`src/rtl/lpc_cycle_decoder_pkg.sv`:
```
// Shared LPC decode constants: start codes, cycle/dir codes, sync codes,
// record cycle types and FSM state encodings (also used by the serializer).
package lpc_cycle_decoder_pkg;

  localparam logic [3:0] START_LPC = 4'b0000;
  localparam logic [3:0] START_TPM = 4'b0101;

  // CTDIR[3:1] cycle type / direction
  localparam logic [2:0] CT_IO_RD  = 3'b000;
  localparam logic [2:0] CT_IO_WR  = 3'b001;
  localparam logic [2:0] CT_MEM_RD = 3'b010;
  localparam logic [2:0] CT_MEM_WR = 3'b011;

  localparam logic [3:0] SYNC_READY      = 4'b0000;
  localparam logic [3:0] SYNC_SHORT_WAIT = 4'b0101;
  localparam logic [3:0] SYNC_LONG_WAIT  = 4'b0110;
  localparam logic [3:0] SYNC_ERROR      = 4'b1010;

  localparam logic [1:0] CYC_IO  = 2'd0;
  localparam logic [1:0] CYC_MEM = 2'd1;
  localparam logic [1:0] CYC_TPM = 2'd2;

  localparam logic [3:0] ST_IDLE  = 4'd0;
  localparam logic [3:0] ST_START = 4'd1;
  localparam logic [3:0] ST_CTDIR = 4'd2;
  localparam logic [3:0] ST_ADDR  = 4'd3;
  localparam logic [3:0] ST_WDATA = 4'd4;
  localparam logic [3:0] ST_TAR_A = 4'd5;
  localparam logic [3:0] ST_SYNC  = 4'd6;
  localparam logic [3:0] ST_RDATA = 4'd7;
  localparam logic [3:0] ST_TAR_B = 4'd8;

  // Index of the final address nibble: 8 nibbles for MEM, 4 for IO/TPM.
  function automatic logic [2:0] last_addr_nibble(input logic [1:0] cyc);
    return (cyc == CYC_MEM) ? 3'd7 : 3'd3;
  endfunction

endpackage

```
`src/rtl/lpc_cycle_decoder.sv`:
```
// LPC bus cycle decoder: turns registered AD/LFRAME# nibbles into one record
// per completed IO/MEM/TPM cycle; never stalls, drops records when not ready.
module lpc_cycle_decoder
  import lpc_cycle_decoder_pkg::*;
#(
  parameter int unsigned MAX_SYNC_WAIT = 16
) (
  input  logic        lpc_clock,
  input  logic        reset,
  input  logic [3:0]  lpc_ad,
  input  logic        lpc_frame,
  input  logic        out_ready,
  output logic        out_valid,
  output logic [1:0]  out_cyc,
  output logic        out_write,
  output logic [31:0] out_addr,
  output logic [7:0]  out_data,
  output logic        sync_error,
  output logic        overflow
);

  localparam int unsigned WAIT_W = $clog2(MAX_SYNC_WAIT + 1);

  logic [3:0]        ad_q;
  logic              frame_q, ready_q;
  logic [3:0]        state_q, state_d;
  logic [2:0]        nib_q, nib_d;
  logic [WAIT_W-1:0] wait_q, wait_d;
  logic [3:0]        start_q, start_d;
  logic [1:0]        cyc_q, cyc_d;
  logic              write_q, write_d;
  logic [31:0]       addr_q, addr_d;
  logic [7:0]        data_q, data_d;
  logic              emit;

  logic              out_valid_q, out_valid_d;
  logic [1:0]        out_cyc_q, out_cyc_d;
  logic              out_write_q, out_write_d;
  logic [31:0]       out_addr_q, out_addr_d;
  logic [7:0]        out_data_q, out_data_d;
  logic              sync_error_q, sync_error_d;
  logic              overflow_q, overflow_d;

  always_comb begin
    state_d      = state_q;
    nib_d        = nib_q;
    wait_d       = wait_q;
    start_d      = start_q;
    cyc_d        = cyc_q;
    write_d      = write_q;
    addr_d       = addr_q;
    data_d       = data_q;
    emit         = 1'b0;
    out_valid_d  = 1'b0;
    sync_error_d = 1'b0;
    overflow_d   = 1'b0;
    out_cyc_d    = out_cyc_q;
    out_write_d  = out_write_q;
    out_addr_d   = out_addr_q;
    out_data_d   = out_data_q;

    // LFRAME# low overrides everything: the last nibble seen with it low is the start code.
    if (!frame_q) begin
      state_d = ST_START;
      start_d = ad_q;
    end else begin
      case (state_q)
        ST_START: begin
          state_d = ST_IDLE;
          nib_d   = '0;
          wait_d  = '0;
          addr_d  = '0;
          write_d = ad_q[1];
          if (start_q == START_LPC || start_q == START_TPM) begin
            case (ad_q[3:1])
              CT_IO_RD, CT_IO_WR: begin
                state_d = ST_ADDR;
                cyc_d   = (start_q == START_TPM) ? CYC_TPM : CYC_IO;
              end
              CT_MEM_RD, CT_MEM_WR: begin
                if (start_q == START_LPC) begin
                  state_d = ST_ADDR;
                  cyc_d   = CYC_MEM;
                end
              end
              default: state_d = ST_IDLE;
            endcase
          end
        end
        ST_ADDR: begin
          addr_d = {addr_q[27:0], ad_q};
          nib_d  = nib_q + 3'd1;
          if (nib_q == last_addr_nibble(cyc_q)) begin
            nib_d   = '0;
            state_d = write_q ? ST_WDATA : ST_TAR_A;
          end
        end
        ST_WDATA: begin
          data_d = {ad_q, data_q[7:4]};
          nib_d  = nib_q + 3'd1;
          if (nib_q[0]) begin
            nib_d   = '0;
            state_d = ST_TAR_A;
          end
        end
        ST_TAR_A: begin
          nib_d = nib_q + 3'd1;
          if (nib_q[0]) begin
            nib_d   = '0;
            wait_d  = '0;
            state_d = ST_SYNC;
          end
        end
        ST_SYNC: begin
          case (ad_q)
            SYNC_READY: begin
              if (write_q) begin
                emit    = 1'b1;
                state_d = ST_IDLE;
              end else begin
                state_d = ST_RDATA;
              end
            end
            SYNC_SHORT_WAIT, SYNC_LONG_WAIT: begin
              wait_d = wait_q + 1'b1;
              if (wait_d == WAIT_W'(MAX_SYNC_WAIT)) begin
                sync_error_d = 1'b1;
                state_d      = ST_IDLE;
              end
            end
            SYNC_ERROR: begin
              sync_error_d = 1'b1;
              state_d      = ST_IDLE;
            end
            default: begin
              sync_error_d = 1'b1;
              state_d      = ST_IDLE;
            end
          endcase
        end
        ST_RDATA: begin
          data_d = {ad_q, data_q[7:4]};
          nib_d  = nib_q + 3'd1;
          if (nib_q[0]) begin
            emit    = 1'b1;
            nib_d   = '0;
            state_d = ST_TAR_B;
          end
        end
        ST_TAR_B: begin
          nib_d = nib_q + 3'd1;
          if (nib_q[0]) begin
            nib_d   = '0;
            state_d = ST_IDLE;
          end
        end
        default: state_d = ST_IDLE;
      endcase
    end

    // Record fields update even when dropped, so out_* always reflect the latest cycle.
    if (emit) begin
      out_cyc_d   = cyc_q;
      out_write_d = write_q;
      out_addr_d  = addr_q;
      out_data_d  = data_d;
      out_valid_d = ready_q;
      overflow_d  = !ready_q;
    end
  end

  always_ff @(posedge lpc_clock) begin
    if (reset) begin
      ad_q         <= '1;
      frame_q      <= 1'b1;
      ready_q      <= 1'b0;
      state_q      <= ST_IDLE;
      nib_q        <= '0;
      wait_q       <= '0;
      start_q      <= '0;
      cyc_q        <= '0;
      write_q      <= 1'b0;
      addr_q       <= '0;
      data_q       <= '0;
      out_valid_q  <= 1'b0;
      out_cyc_q    <= '0;
      out_write_q  <= 1'b0;
      out_addr_q   <= '0;
      out_data_q   <= '0;
      sync_error_q <= 1'b0;
      overflow_q   <= 1'b0;
    end else begin
      ad_q         <= lpc_ad;
      frame_q      <= lpc_frame;
      ready_q      <= out_ready;
      state_q      <= state_d;
      nib_q        <= nib_d;
      wait_q       <= wait_d;
      start_q      <= start_d;
      cyc_q        <= cyc_d;
      write_q      <= write_d;
      addr_q       <= addr_d;
      data_q       <= data_d;
      out_valid_q  <= out_valid_d;
      out_cyc_q    <= out_cyc_d;
      out_write_q  <= out_write_d;
      out_addr_q   <= out_addr_d;
      out_data_q   <= out_data_d;
      sync_error_q <= sync_error_d;
      overflow_q   <= overflow_d;
    end
  end

  assign out_valid  = out_valid_q;
  assign out_cyc    = out_cyc_q;
  assign out_write  = out_write_q;
  assign out_addr   = out_addr_q;
  assign out_data   = out_data_q;
  assign sync_error = sync_error_q;
  assign overflow   = overflow_q;

endmodule
```
`config.mk`:
```
export PLATFORM = ihp-sg13g2
export DESIGN_NAME = lpc_cycle_decoder
export DESIGN_NICKNAME = d
export VERILOG_FILES = /design/src/rtl/lpc_cycle_decoder_pkg.sv /design/src/rtl/lpc_cycle_decoder.sv
export SDC_FILE = /design/constraint.sdc
export NUM_CORES = 1
export LEC_CHECK = 0
export ABC_AREA = 1
export BUFFER_PORTS_ARGS = -buffer_cell sg13g2_buf_2
export CAP_MARGIN = 15
export CORE_ASPECT_RATIO = 0.75
export CORE_MARGIN = 20
export CORE_UTILIZATION = 40
export CTS_CLUSTER_DIAMETER = 50
export DETAILED_ROUTE_END_ITERATION = 7
export SYNTH_ARGS = -nofsm -noshare
export SYNTH_HDL_FRONTEND = slang
export SYNTH_SLANG_ARGS = --single-unit
```
`constraint.sdc`:
```
create_clock -name lpc_clock -period 1.7 [get_ports lpc_clock]
set_input_delay 0.34 -clock lpc_clock [delete_from_list [all_inputs] [get_ports lpc_clock]]
set_output_delay 0.34 -clock lpc_clock [all_outputs]
set_load 0.01 [all_outputs]
```
# Yosys cells after proc, flatten, opt, wreduce, memory -nomap -nowiden
# Index checks and enable logic that the tools add are counted.
# Widths: inputs -> output; s select.
[totals]
regBits = 111
output_inout_bits = 46
elab_cells = 112
[classes]
n_addsub = 2
n_eq_ne = 30
mux = 34
n_bitwise = 3
reduce_logical = 24
[op_table]
columns = ["op", "count"]
rows = [
  ["$pmux 32 s2", 1],
  ["$eq 4x3->1 const B", 7],
  ["$pmux 4 s7", 1],
  ["$mux 4", 6],
  ["$ne 3x3->1 const B", 6],
  ["$mux 8", 2],
  ["$pmux 5 s3", 1],
  ["$ne 2x2->1 const B", 7],
  ["$mux 3", 4],
  ["$reduce_and 6->1", 2],
  ["$reduce_or 2->1", 6],
  ["$mux 5", 2],
  ["$pmux 3 s3", 1],
  ["$logic_not 4->1", 2],
  ["$mux 2", 4],
  ["$pmux 2 s2", 2],
  ["$pmux 4 s2", 1],
  ["$mux 1", 7],
  ["$eq 3x2->1 const B", 2],
  ["$reduce_and 2->1", 3],
  ["$reduce_bool 3->1", 2],
  ["$add 5x1->5 const B", 1],
  ["$eq 5x5->1 const B", 1],
  ["$reduce_and 5->1", 1],
  ["other kinds (17)", 21],
]

# Longest topological paths before layout
# Gate-level depths: netlist of the first run.
[depth]
word_depth = 6
ltp_mapped = 11
ltp_nobuf = 11

# Least setup slack after synthesis of the first run
# OpenSTA, ideal clock, no wires.
[synth_timing]
path_kind = "register to register"
startpoint = "reg state_q[0]"
endpoint = "reg out_write_q, in the netlist out_write"
setup_time_ns = 0.123
arrival_time_ns = 0.986
t_required_ns = 1.577
path_slack_ns = 0.591
path_stages_with_launch = 11
path_buffers = 2
period_less_slack_ns = 1.109
cell_sequence = "dfrbpq_1 > inv_8 > nand2_2 > nor2_2 > nand2_1 > o21ai_1 > nand2_2 > buf_8 > buf_8 > o21ai_1 > a21oi_2"
[synth_between]
elab_chain_cells = 3
elab_cells_between_ends = 4
[synth_rtl]
columns = ["item", "line_no", "rtl"]
rows = [
  ["from (decl)", "lpc_cycle_decoder.sv:26", "logic [3:0] state_q, state_d;"],
  ["from (signal assigned)", "lpc_cycle_decoder.sv:196", "state_q <= state_d;"],
  ["$eq 4x3->1", "lpc_cycle_decoder.sv:67", "case (state_q)"],
  ["$pmux 1 s2 (*)", "lpc_cycle_decoder.sv:67", ""],
  ["$mux 1 (*)", "lpc_cycle_decoder.sv:63", "if (!frame_q) begin"],
  ["to (signal assigned)", "lpc_cycle_decoder.sv:206", "out_write_q <= out_write_d;"],
  ["to (decl)", "lpc_cycle_decoder.sv:38", "logic out_write_q, out_write_d;"],
]
# Mark *: on every way between the ends. The rest lies on a longest branch, timed or not.
# A chain may end at the register's enable or synchronous reset.

# Worst setup path in the final report of the first run
[layout_timing]
startpoint = "reg state_q[0]"
endpoint = "reg out_addr_q[4], in the netlist out_addr[4]"
[layout_between]
elab_chain_cells = 3
elab_cells_between_ends = 4
[layout_rtl]
columns = ["item", "line_no", "rtl"]
rows = [
  ["$eq 4x3->1", "lpc_cycle_decoder.sv:67", ""],
  ["$pmux 1 s2 (*)", "lpc_cycle_decoder.sv:67", ""],
  ["$mux 1 (*)", "lpc_cycle_decoder.sv:63", ""],
  ["to (signal assigned)", "lpc_cycle_decoder.sv:207", "out_addr_q <= out_addr_d;"],
  ["to (decl)", "lpc_cycle_decoder.sv:39", "logic [31:0] out_addr_q, out_addr_d;"],
]
# Marked as above.

==> results of run 1 <==
synthesized netlist by cell type (4+ instances only):
cell type | number | share of area
nand2_2 | 5 | 0.0060
nand2b_1 | 7 | 0.0070
nand3_1 | 14 | 0.014
o21ai_1 | 62 | 0.062
buf_8 | 4 | 0.010
nor2b_1 | 4 | 0.0040
nand2_1 | 40 | 0.032
and2_1 | 10 | 0.0099
dfrbpq_1 | 111 | 0.60
nor3_1 | 8 | 0.0079
buf_1 | 14 | 0.011
a21oi_1 | 36 | 0.036
a22oi_1 | 33 | 0.039
inv_1 | 63 | 0.038
a21oi_2 | 20 | 0.032
nor2_1 | 66 | 0.052
buf_2 | 6 | 0.0060
worst paths after layout:
| path | startpoint | slack (ns) | cells after the start | end |
|---|---|---|---|---|
| hold reg to reg | ready_q | 0.24 | 1 | overflow |
| hold / removal | out_ready | 0.20 | 2 | ready_q |
| setup reg to reg | state_q[0] | 0.25 | 9 | out_addr[4] |
| setup / recovery | state_q[0] | 0.25 | 9 | out_addr[4] |
flip-flops by register name (all words and copies together) (netlist names):
name and count:
write_q 1, sync_error 1, addr_q 32, out_data 8
wait_q 5, out_cyc 2, overflow 1, frame_q 1
ready_q 1, start_q 4, out_valid 1, cyc_q 2
state_q 4, out_addr 32, out_write 1, data_q 8
ad_q 4, nib_q 3
cell families after synthesis:
logic type | Yosys count | share of synthesized area
AO/OA/AOI/OAI | 151 | 0.1683
buffers and inverters | 99 | 0.09135
other | 1 | 0.0007944
AND/OR/NAND/NOR | 163 | 0.1444
flip-flops | 111 | 0.5952
metal layers:
metal,vias to the layer above,track usage
Metal5,-,0
Metal4,0,0
Metal3,33,0.1009
Metal2,1695,0.1337
Metal1,2111,-
worst register-to-register path: stages (launching register included):
cell      delay [ns]
dfrbpq_1        0.27
inv_8           0.05
nor3_1          0.16
nand2_1         0.13
o21ai_1         0.11
nand2_2         0.08
buf_1           0.15
buf_1           0.15
buf_1           0.14
a21oi_1         0.09
power groups by stage:
stage               Sequential [mW]  Combinational [mW]  Clock [mW]
floorplan                      3.59              0.0969           0
global placement               3.59               0.128           0
detailed placement             3.59               0.130           0
CTS                            3.56               0.130        2.17
global route                   3.56               0.155        2.25
finish                         3.56               0.134        2.12
cell type report:
class	count	area (um2)
clock inverters	1	5.443
tie cells	111	805.6
multi-input cells	314	2858
fillers	1242	10600
inverters	69	404.6
clock buffers	17	749.3
flip-flops and latches	111	5438
repair buffers	104	870.9
==> results.tsv, run 1 <==
stage	metric	value	unit
run_status	outcome	finished, violations left	
run_status	failed_checks	max-fanout violations	
clocking	insertion_delay	0.30	ns
layout	drive_gt1_frac	0.1499	
timing	slew_viol_final	0	
global_routing	antenna_found_initial	0	
synthesis	netlist_area	9137	um2
timing	tightest_slew	0.4470	ns
clocking	cts_tree	done	
clocking	cts_buffers	17	
synthesis	ys.flop_type	dfrbpq_1	
critical_path	cp_common_cell	buf_1	
synthesis	syn_area_per_cell	17.40	um2
detailed_routing	routedWlPerCell	20.78	um
clocking	htree_levels	4	
critical_path	crit_family	buffers and inverters	
power	p_int	4.991	mW
floorplanning	nWellTaps	0	
timing	min_period	1.454	ns
timing	fmax	0.6877	GHz
global_routing	grt_first_pass_wirelength	24520	um
timing	fin_worst_skew	0.008473	ns
critical_path	critPathRequiredTime	1.87	ns
global_routing	grt-ovfl-total	0	
run	cap_violations	0	
floorplanning	die_area	36660	um2
timing	tns	0	ns
timing	hold_viol	0	
critical_path	critPathKind	flip-flop to flip-flop	
detailed_routing	wl_metal2	7718	um
layout	final_area	11130	um2
critical_path	start_kind	flip-flop	
detailed_routing	ant_nets	0	
layout	finalNonFillerCells	727	
power	peakVddDrop	3.858	mV
global_routing	grt_max_degree	17	
clocking	path_clk_slew	0.03	ns
global_routing	grt_pass1_vias	4091	
layout	layout.nets	736	
synthesis	ys_ff_latch	111	
synthesis	yosys.cell_types.count	28	
critical_path	crit_chain	inv_8, nor3_1, nand2_1, o21ai_1, nand2_2, buf_1, buf_1, buf_1, a21oi_1	
clocking	cts_hold_buf	0	
hold_path	hp-class	primary input to flip-flop	
detailed_routing	first_pass_iters	4	
timing	period_share	0.8554	
placement	pre_cts_ws	0.2571	ns
critical_path	max_stage_delay	0.27	ns
placement	place_congestion	0.4779	
floorplanning	die_width	214.5	um
detailed_routing	wl	15110	um
detailed_routing	wl_metal4	140	um
clocking	cts_resized	0	
power	pwr-share-clk	0.365	
timing	whs	0.1959	ns
clocking	root_buffer	buf_8	
synthesis	synth_warnings	1	
clocking	cts.sinks	111	
power	pwr-share-comb	0.023	
clocking	cts_setup_buffers	0	
timing	setup_ws	0.2459	ns
global_routing	grt_use_total	0.05784	
power	switching_share	0.1419	
layout	fin_util	0.5121	
layout	antennaDiodeCount	0	
layout	syn2layout_area_growth	21.82	%
detailed_routing	routed.top_layer	Metal4	
floorplanning	pin_count	54	
floorplanning	initial_core_util	0.4204	
detailed_routing	drc	0	
power	switchingPower	0.8251	mW
placement	dp_cells	709	
floorplanning	die_h	170.9	um
power	seq_power_share	0.612	
floorplanning	rows	33	
floorplanning	fp.coreArea	21730	um2
timing	drv_fanout	1	
power	powerDensity	522.5	nW/um2
critical_path	worstSetupEndpointType	flip-flop	
critical_path	crit_slowest_cell	dfrbpq_1	
layout	layout_common_cells	dfrbpq_1, tiehi, nor2_1, inv_1, o21ai_1	
clocking	clockBufferDepth	2	
timing	setup_viol	0	
placement	port-buffer-count	53	
timing	maxSlewHeadroom	0.8217	
placement	placed_area	10380	um2
timing	rsz0062_at_grt	no	
synthesis	yosysSeqAreaShare	0.5952	
power	p_total	5.817	mW
placement	dpl.hpwl	11810	um
detailed_routing	via_per_inst	5.281	
synthesis	syn_inst	525	
power	p_leak	718.0	nW
detailed_routing	dr.first_iter.drc_count	176	
detailed_routing	vias	3839	
critical_path	cp_max_fo	7	
detailed_routing	metal3_length	7248	um
critical_path	crit_arrival	1.63	ns
critical_path	cp_num_buf_inv	4	
(Power assumes the default switching activity.)
==> run 2, diff against run 1 <==
--- a/config.mk
+++ b/config.mk
@@ -6,13 +6,13 @@
 export NUM_CORES = 1
 export LEC_CHECK = 0
 export ABC_AREA = 1
-export BUFFER_PORTS_ARGS = -buffer_cell sg13g2_buf_2
 export CAP_MARGIN = 15
 export CORE_ASPECT_RATIO = 0.75
 export CORE_MARGIN = 20
 export CORE_UTILIZATION = 40
 export CTS_CLUSTER_DIAMETER = 50
 export DETAILED_ROUTE_END_ITERATION = 7
+export DONT_BUFFER_PORTS = 1
 export SYNTH_ARGS = -nofsm -noshare
 export SYNTH_HDL_FRONTEND = slang
 export SYNTH_SLANG_ARGS = --single-unit
==> results.tsv, run 2 (synthesized netlist as in run 1, its figures left out) <==
stage	metric	value	unit	change
clocking	path_clk_slew	0.03	ns	about the same
layout	final_area	10590	um2	was 11130 um2
timing	maxSlewHeadroom	0.8319		was 0.8217
timing	slew_viol_final	0		unchanged
layout	finalNonFillerCells	666		was 727
power	seq_power_share	0.614		was 0.612
layout	multi_input_comb_area	2858	um2	unchanged
floorplanning	die_area	36660	um2	unchanged
critical_path	cp_common_cell	o21ai_1		was buf_1
timing	drv_fanout	1		unchanged
critical_path	critPathKind	flip-flop to flip-flop		unchanged
critical_path	worstSetupEndpointType	flip-flop		unchanged
timing	tightest_slew	0.4216	ns	was 0.4470 ns
detailed_routing	ant_nets	0		unchanged
floorplanning	die_width	214.5	um	unchanged
floorplanning	nWellTaps	0		unchanged
critical_path	rr_worst_depth	9		unchanged
global_routing	grt_first_pass_wirelength	24260	um	was 24520 um
clocking	cts_tree	done		unchanged
floorplanning	initial_core_util	0.4204		unchanged
critical_path	r2r-end	out_addr[13]		was out_addr[4]
timing	tns	0	ns	unchanged
timing	fin_worst_skew	0.01215	ns	was 0.008473 ns
clocking	cts_buffers	17		unchanged
layout	syn2layout_area_growth	15.85	%	was 21.82%
power	pwr-share-clk	0.366		was 0.365
critical_path	endpoint	out_addr[13]		was out_addr[4]
power	powerDensity	547.4	nW/um2	was 522.5 nW/um2
floorplanning	fp.coreArea	21730	um2	unchanged
global_routing	grt_max_degree	44		was 17
detailed_routing	routedWlPerCell	22.66	um	was 20.78 um
placement	placed_area	9830	um2	was 10380 um2
critical_path	crit_slowest_cell	dfrbpq_1		unchanged
critical_path	crit_chain	inv_8, nor3_1, nand2_1, o21ai_1, nand2_2, buf_2, buf_1, o21ai_1, a21oi_1		was inv_8, nor3_1, nand2_1, o21ai_1, nand2_2, buf_1, buf_1, buf_1, a21oi_1
detailed_routing	first_pass_iters	4		unchanged
power	peakVddDrop	9.978	mV	was 3.858 mV
placement	port-buffer-count	0		was 53
clocking	cts_resized	0		unchanged
timing	setup_viol	0		unchanged
detailed_routing	vias	3700		was 3839
hold_path	hp-class	primary input to flip-flop		unchanged
clocking	cts_setup_buffers	0		unchanged
floorplanning	rows	33		unchanged
clocking	insertion_delay	0.30	ns	about the same
global_routing	grt_pass1_vias	3807		was 4091
timing	whs	0.09856	ns	was 0.1959 ns
layout	drive_gt1_frac	0.08559		was 0.1499
placement	place_congestion	0.4772		was 0.4779
clocking	htree_levels	4		unchanged
layout	nFillCells	1281		was 1242
placement	pre_cts_ws	0.2020	ns	was 0.2571 ns
floorplanning	pin_count	54		unchanged
layout	antennaDiodeCount	0		unchanged
timing	period_share	0.8694		was 0.8554
critical_path	r2r_start	state_q[0]		unchanged
detailed_routing	dr.first_iter.drc_count	136		was 176
critical_path	crit_arrival	1.66	ns	was 1.63 ns
power	p_leak	739.9	nW	was 718.0 nW
placement	dp_cells	648		was 709
layout	layout.nets	675		was 736
power	switchingPower	0.8094	mW	was 0.8251 mW
timing	setup_ws	0.2220	ns	was 0.2459 ns
critical_path	crit_start	state_q[0]		unchanged
global_routing	antenna_found_initial	0		unchanged
timing	hold_viol	0		unchanged
clocking	cts.sinks	111		unchanged
global_routing	grt_use_total	0.05749		was 0.05784
detailed_routing	wl	15090	um	was 15110 um
critical_path	max_stage_delay	0.28	ns	was 0.27 ns
timing	rsz0062_at_grt	no		unchanged
clocking	clockBufferDepth	2		unchanged
power	pwr-share-comb	0.020		was 0.023
critical_path	critPathRequiredTime	1.88	ns	was 1.87 ns
detailed_routing	drc	0		unchanged
timing	fmax	0.6766	GHz	was 0.6877 GHz
critical_path	start_kind	flip-flop		unchanged
power	switching_share	0.1397		was 0.1419
timing	min_period	1.478	ns	was 1.454 ns
clocking	cts_hold_buf	0		unchanged
placement	dpl.hpwl	11690	um	was 11810 um
critical_path	regToRegSetupSlack	0.22	ns	was 0.25 ns
critical_path	cp_max_fo	8		was 7
run	cap_violations	0		unchanged
floorplanning	die_h	170.9	um	unchanged
run_status	outcome	finished, violations left		unchanged
layout	layout_common_cells	dfrbpq_1, tiehi, nor2_1, inv_1, o21ai_1		unchanged
detailed_routing	via_per_inst	5.556		was 5.281
clocking	root_buffer	buf_8		unchanged
power	p_int	4.984	mW	was 4.991 mW
global_routing	grt-ovfl-total	0		unchanged
layout	final-seq-area	5438	um2	unchanged
run_status	failed_checks	max-fanout violations		unchanged
## run 2: metrics by stage
stage	util	power [mW]
after global routing	0.4870	5.944
after floorplan	-	3.684
after detailed placement	0.4523	3.702
after CTS	0.4870	5.833
final	0.4870	5.794
after global placement	0.4523	3.701
## run 2: power groups by stage
stage          sequential, mW  combinational (mW)  clock (mW)
2_1_floorplan            3.59              0.0969           0
5_1_grt                  3.56               0.134        2.25
6_report                 3.56               0.115        2.12
3_5_place_dp             3.59               0.110           0
4_1_cts                  3.56               0.111        2.16
3_3_place_gp             3.59               0.109           0
## run 2: worst min path at each step
stage,slack (ns),cells after the start,from,to
6_report,0.1,1,reset,ready_q
3_3_place_gp,0.24,1,ready_q,overflow
4_1_cts,0.09,1,reset,ready_q
5_1_grt,0.08,1,reset,ready_q
2_1_floorplan,0.23,1,ready_q,overflow
3_5_place_dp,0.25,1,ready_q,overflow
## run 2: critical path, delay by kind of cell, from the launching register on
| kind | cells | cell delay (ns) |
|---|---|---|
| and+or+nand+nor | 3 | 0.43 |
| buffers and inverters | 3 | 0.38 |
| DFF | 1 | 0.28 |
| AOI/OAI and AO/OA | 3 | 0.26 |
## run 2: per-layer routing
layer	wire, um	global-route usage	share of wire	vias up
Metal1	-	-	-	1996
Metal4	223	0	0.015	0
Metal2	7817	0.1364	0.52	1652
Metal3	7050	0.09763	0.47	52
Metal5	0	0	0	-
## run 2: final cells by class
type	instances	area share
timing repair buffer	43	0.03068
clock buffer	17	0.07079
tie	111	0.07611
sequential	111	0.5137
multi-input combinational	314	0.2700
inverter	69	0.03822
clock inverter	1	0.0005142
==> run 3, diff against run 2 <==
--- a/config.mk
+++ b/config.mk
@@ -5,7 +5,6 @@
 export SDC_FILE = /design/constraint.sdc
 export NUM_CORES = 1
 export LEC_CHECK = 0
-export ABC_AREA = 1
 export CAP_MARGIN = 15
 export CORE_ASPECT_RATIO = 0.75
 export CORE_MARGIN = 20
==> results.tsv, run 3 <==
stage	metric	value	unit	change
run_status	outcome	finished, violations left		unchanged
run_status	failed_checks	max-fanout violations		unchanged
detailed_routing	wl	15320	um	was 15090 um
critical_path	crit_arrival	1.61	ns	was 1.66 ns
global_routing	antenna_found_initial	0		unchanged
critical_path	worstSetupEndpointType	flip-flop		unchanged
global_routing	grt_use_total	0.05582		was 0.05749
power	powerDensity	545.0	nW/um2	was 547.4 nW/um2
clocking	path_clk_slew	0.03	ns	about the same
placement	port-buffer-count	0		unchanged
critical_path	cp_max_fo	8		unchanged
power	peakVddDrop	9.059	mV	was 9.978 mV
clocking	cts_hold_buf	0		unchanged
clocking	cts_buffers	17		unchanged
critical_path	critPathKind	flip-flop to flip-flop		unchanged
detailed_routing	ant_nets	0		unchanged
timing	fin_worst_skew	0.006075	ns	was 0.01215 ns
synthesis	synth.most_common_cell	dfrbpq_1		unchanged
run	cap_violations	0		unchanged
timing	drv_fanout	1		unchanged
clocking	root_buffer	buf_8		unchanged
detailed_routing	first_pass_iters	4		unchanged
global_routing	grt_max_degree	111		was 44
floorplanning	fp.coreArea	22760	um2	was 21730 um2
timing	whs	0.1126	ns	was 0.09856 ns
clocking	clockBufferDepth	2		unchanged
global_routing	grt_pass1_vias	3714		was 3807
synthesis	ys_ff_latch	111		unchanged
detailed_routing	drc	0		unchanged
timing	min_period	1.440	ns	was 1.478 ns
floorplanning	rows	34		was 33
synthesis	synth_top_area_cell	dfrbpq_1		unchanged
synthesis	synth_top_cells_by_area	dfrbpq_1, nand2_1, a21oi_1		was dfrbpq_1, o21ai_1, nor2_1
global_routing	grt_first_pass_wirelength	24500	um	was 24260 um
global_routing	grt-ovfl-total	0		unchanged
synthesis	netlist_area	9446	um2	was 9137 um2
layout	layout_common_cells	dfrbpq_1, tiehi, nand2_1, a21oi_1, nor2_1		was dfrbpq_1, tiehi, nor2_1, inv_1, o21ai_1
placement	placed_area	9838	um2	was 9830 um2
floorplanning	pin_count	54		unchanged
layout	final_area	10590	um2	about the same
placement	dpl.hpwl	11330	um	was 11690 um
hold_path	hp-class	primary input to flip-flop		unchanged
timing	setup_viol	0		unchanged
layout	drive_gt1_frac	0.05512		was 0.08559
timing	tns	0	ns	unchanged
hold_path	min-delay-start	reset		unchanged
timing	fmax	0.6943	GHz	was 0.6766 GHz
clocking	cts_setup_buffers	0		unchanged
timing	period_share	0.8473		was 0.8694
layout	syn2layout_area_growth	12.16	%	was 15.85%
detailed_routing	vias	3645		was 3700
synthesis	syn_inst	511		was 525
floorplanning	initial_core_util	0.4150		was 0.4204
timing	tightest_slew	0.2940	ns	was 0.4216 ns
detailed_routing	via_per_inst	5.740		was 5.556
timing	slew_viol_final	0		unchanged
critical_path	r2r_start	ad_q[1]		was state_q[0]
clocking	cts.sinks	111		unchanged
timing	hold_viol	0		unchanged
clocking	cts_tree	done		unchanged
critical_path	start_kind	flip-flop		unchanged
floorplanning	die_area	37630	um2	was 36660 um2
timing	maxSlewHeadroom	0.8827		was 0.8319
clocking	htree_levels	4		unchanged
critical_path	critPathRequiredTime	1.87	ns	was 1.88 ns
placement	place_congestion	0.4709		was 0.4772
synthesis	syn_area_per_cell	18.48	um2	was 17.40 um2
floorplanning	die_h	173.1	um	was 170.9 um
critical_path	crit_start	ad_q[1]		was state_q[0]
layout	antennaDiodeCount	0		unchanged
timing	rsz0062_at_grt	no		unchanged
timing	setup_ws	0.2597	ns	was 0.2220 ns
synthesis	yosysSeqAreaShare	0.5758		was 0.5952
power	p_leak	809.1	nW	was 739.9 nW
layout	layout.nets	644		was 675
synthesis	synthTopCellsByCount	dfrbpq_1, nand2_1, a21oi_1, nor2_1, a22oi_1		was dfrbpq_1, nor2_1, inv_1, o21ai_1, nand2_1
floorplanning	die_width	217.4	um	was 214.5 um
synthesis	yosys.cell_types.count	33		was 28
detailed_routing	routedWlPerCell	24.13	um	was 22.66 um
placement	pre_cts_ws	0.2053	ns	was 0.2020 ns
synthesis	synth_top_area_share	0.5758		was 0.5952
clocking	insertion_delay	0.30	ns	about the same
floorplanning	nWellTaps	0		unchanged
synthesis	ys.flop_type	dfrbpq_1		unchanged
detailed_routing	dr.first_iter.drc_count	268		was 136
synthesis	synth_warnings	1		unchanged
[run 3: changes by cell type in the layout (fill, tap and decap cells not counted), moves of 10 or more]
cell,before,now
nand3_1,14,4
a21oi_1,36,65
inv_1,64,8
a21oi_2,20,1
nor2_1,66,39
o21ai_1,62,9
nand2_1,40,97
nand2b_1,7,17
nor2b_1,4,18
mux2_1,0,10
[run 3: per-stage QoR]
step,std cells,power [mW],utilization
finish,635,5.774,0.4654
global route,635,5.910,0.4654
CTS,635,5.803,0.4653
detailed placement,617,3.667,0.4322
global placement,617,3.666,0.4322
floorplan,621,3.682,-
[run 3: cell families after synthesis]
kind of cell,share of synthesized area
xor+xnor,0.004611
buf+inv,0.07934
flops,0.5758
compound gates,0.1205
simple gates,0.1977
mux,0.02132
other cells,0.0007684
[run 3: path summary, 6_finish.rpt]
path         cells after the start  slack (ns)      endpoint
max                              7        0.26  out_addr[28]
min                              1        0.11     wait_q[0]
max reg2reg                      7        0.26  out_addr[28]
min reg2reg                      1        0.26      overflow
[run 3: worst max-delay path, stage by stage (launching register included)]
cell and delay (ns):
dfrbpq_1 0.23, nor4_2 0.26, nand4_1 0.19, a21oi_1 0.12, buf_1 0.18, buf_2 0.18
nand2_1 0.09, a21oi_1 0.07
[run 3: layout make-up]
type	count	area (um2)
Multi-Input combinational cell	350	3251
Sequential cell	111	5438
Timing Repair Buffer	36	292.1
Tie cell	111	805.6
Clock inverter	1	5.443
Clock buffer	17	749.3
Fill cell	1326	12170
Inverter	9	52.62
[run 3: where the power goes]
part	internal [mW]	switching (mW)	total, mW
clock network	1.41	0.723	2.13
registers	3.54	0.0130	3.56
logic	0.0236	0.0599	0.0836
[run 3: layer usage]
layer | wire length (um) | GRT usage | share of wire | vias to the layer above
Metal4 | 314 | 0 | 0.020 | 2
Metal2 | 8114 | 0.1385 | 0.53 | 1609
Metal3 | 6880 | 0.09001 | 0.45 | 66
Metal1 | - | - | - | 1968
Metal5 | 15 | 0 | 0.00098 | -
[run 3: timing repair]
item / CTS / global route
endpoints found under the setup margin: 0 / 2
gates resized for setup: 0 / 1
hold endpoints to repair: 0 / 0
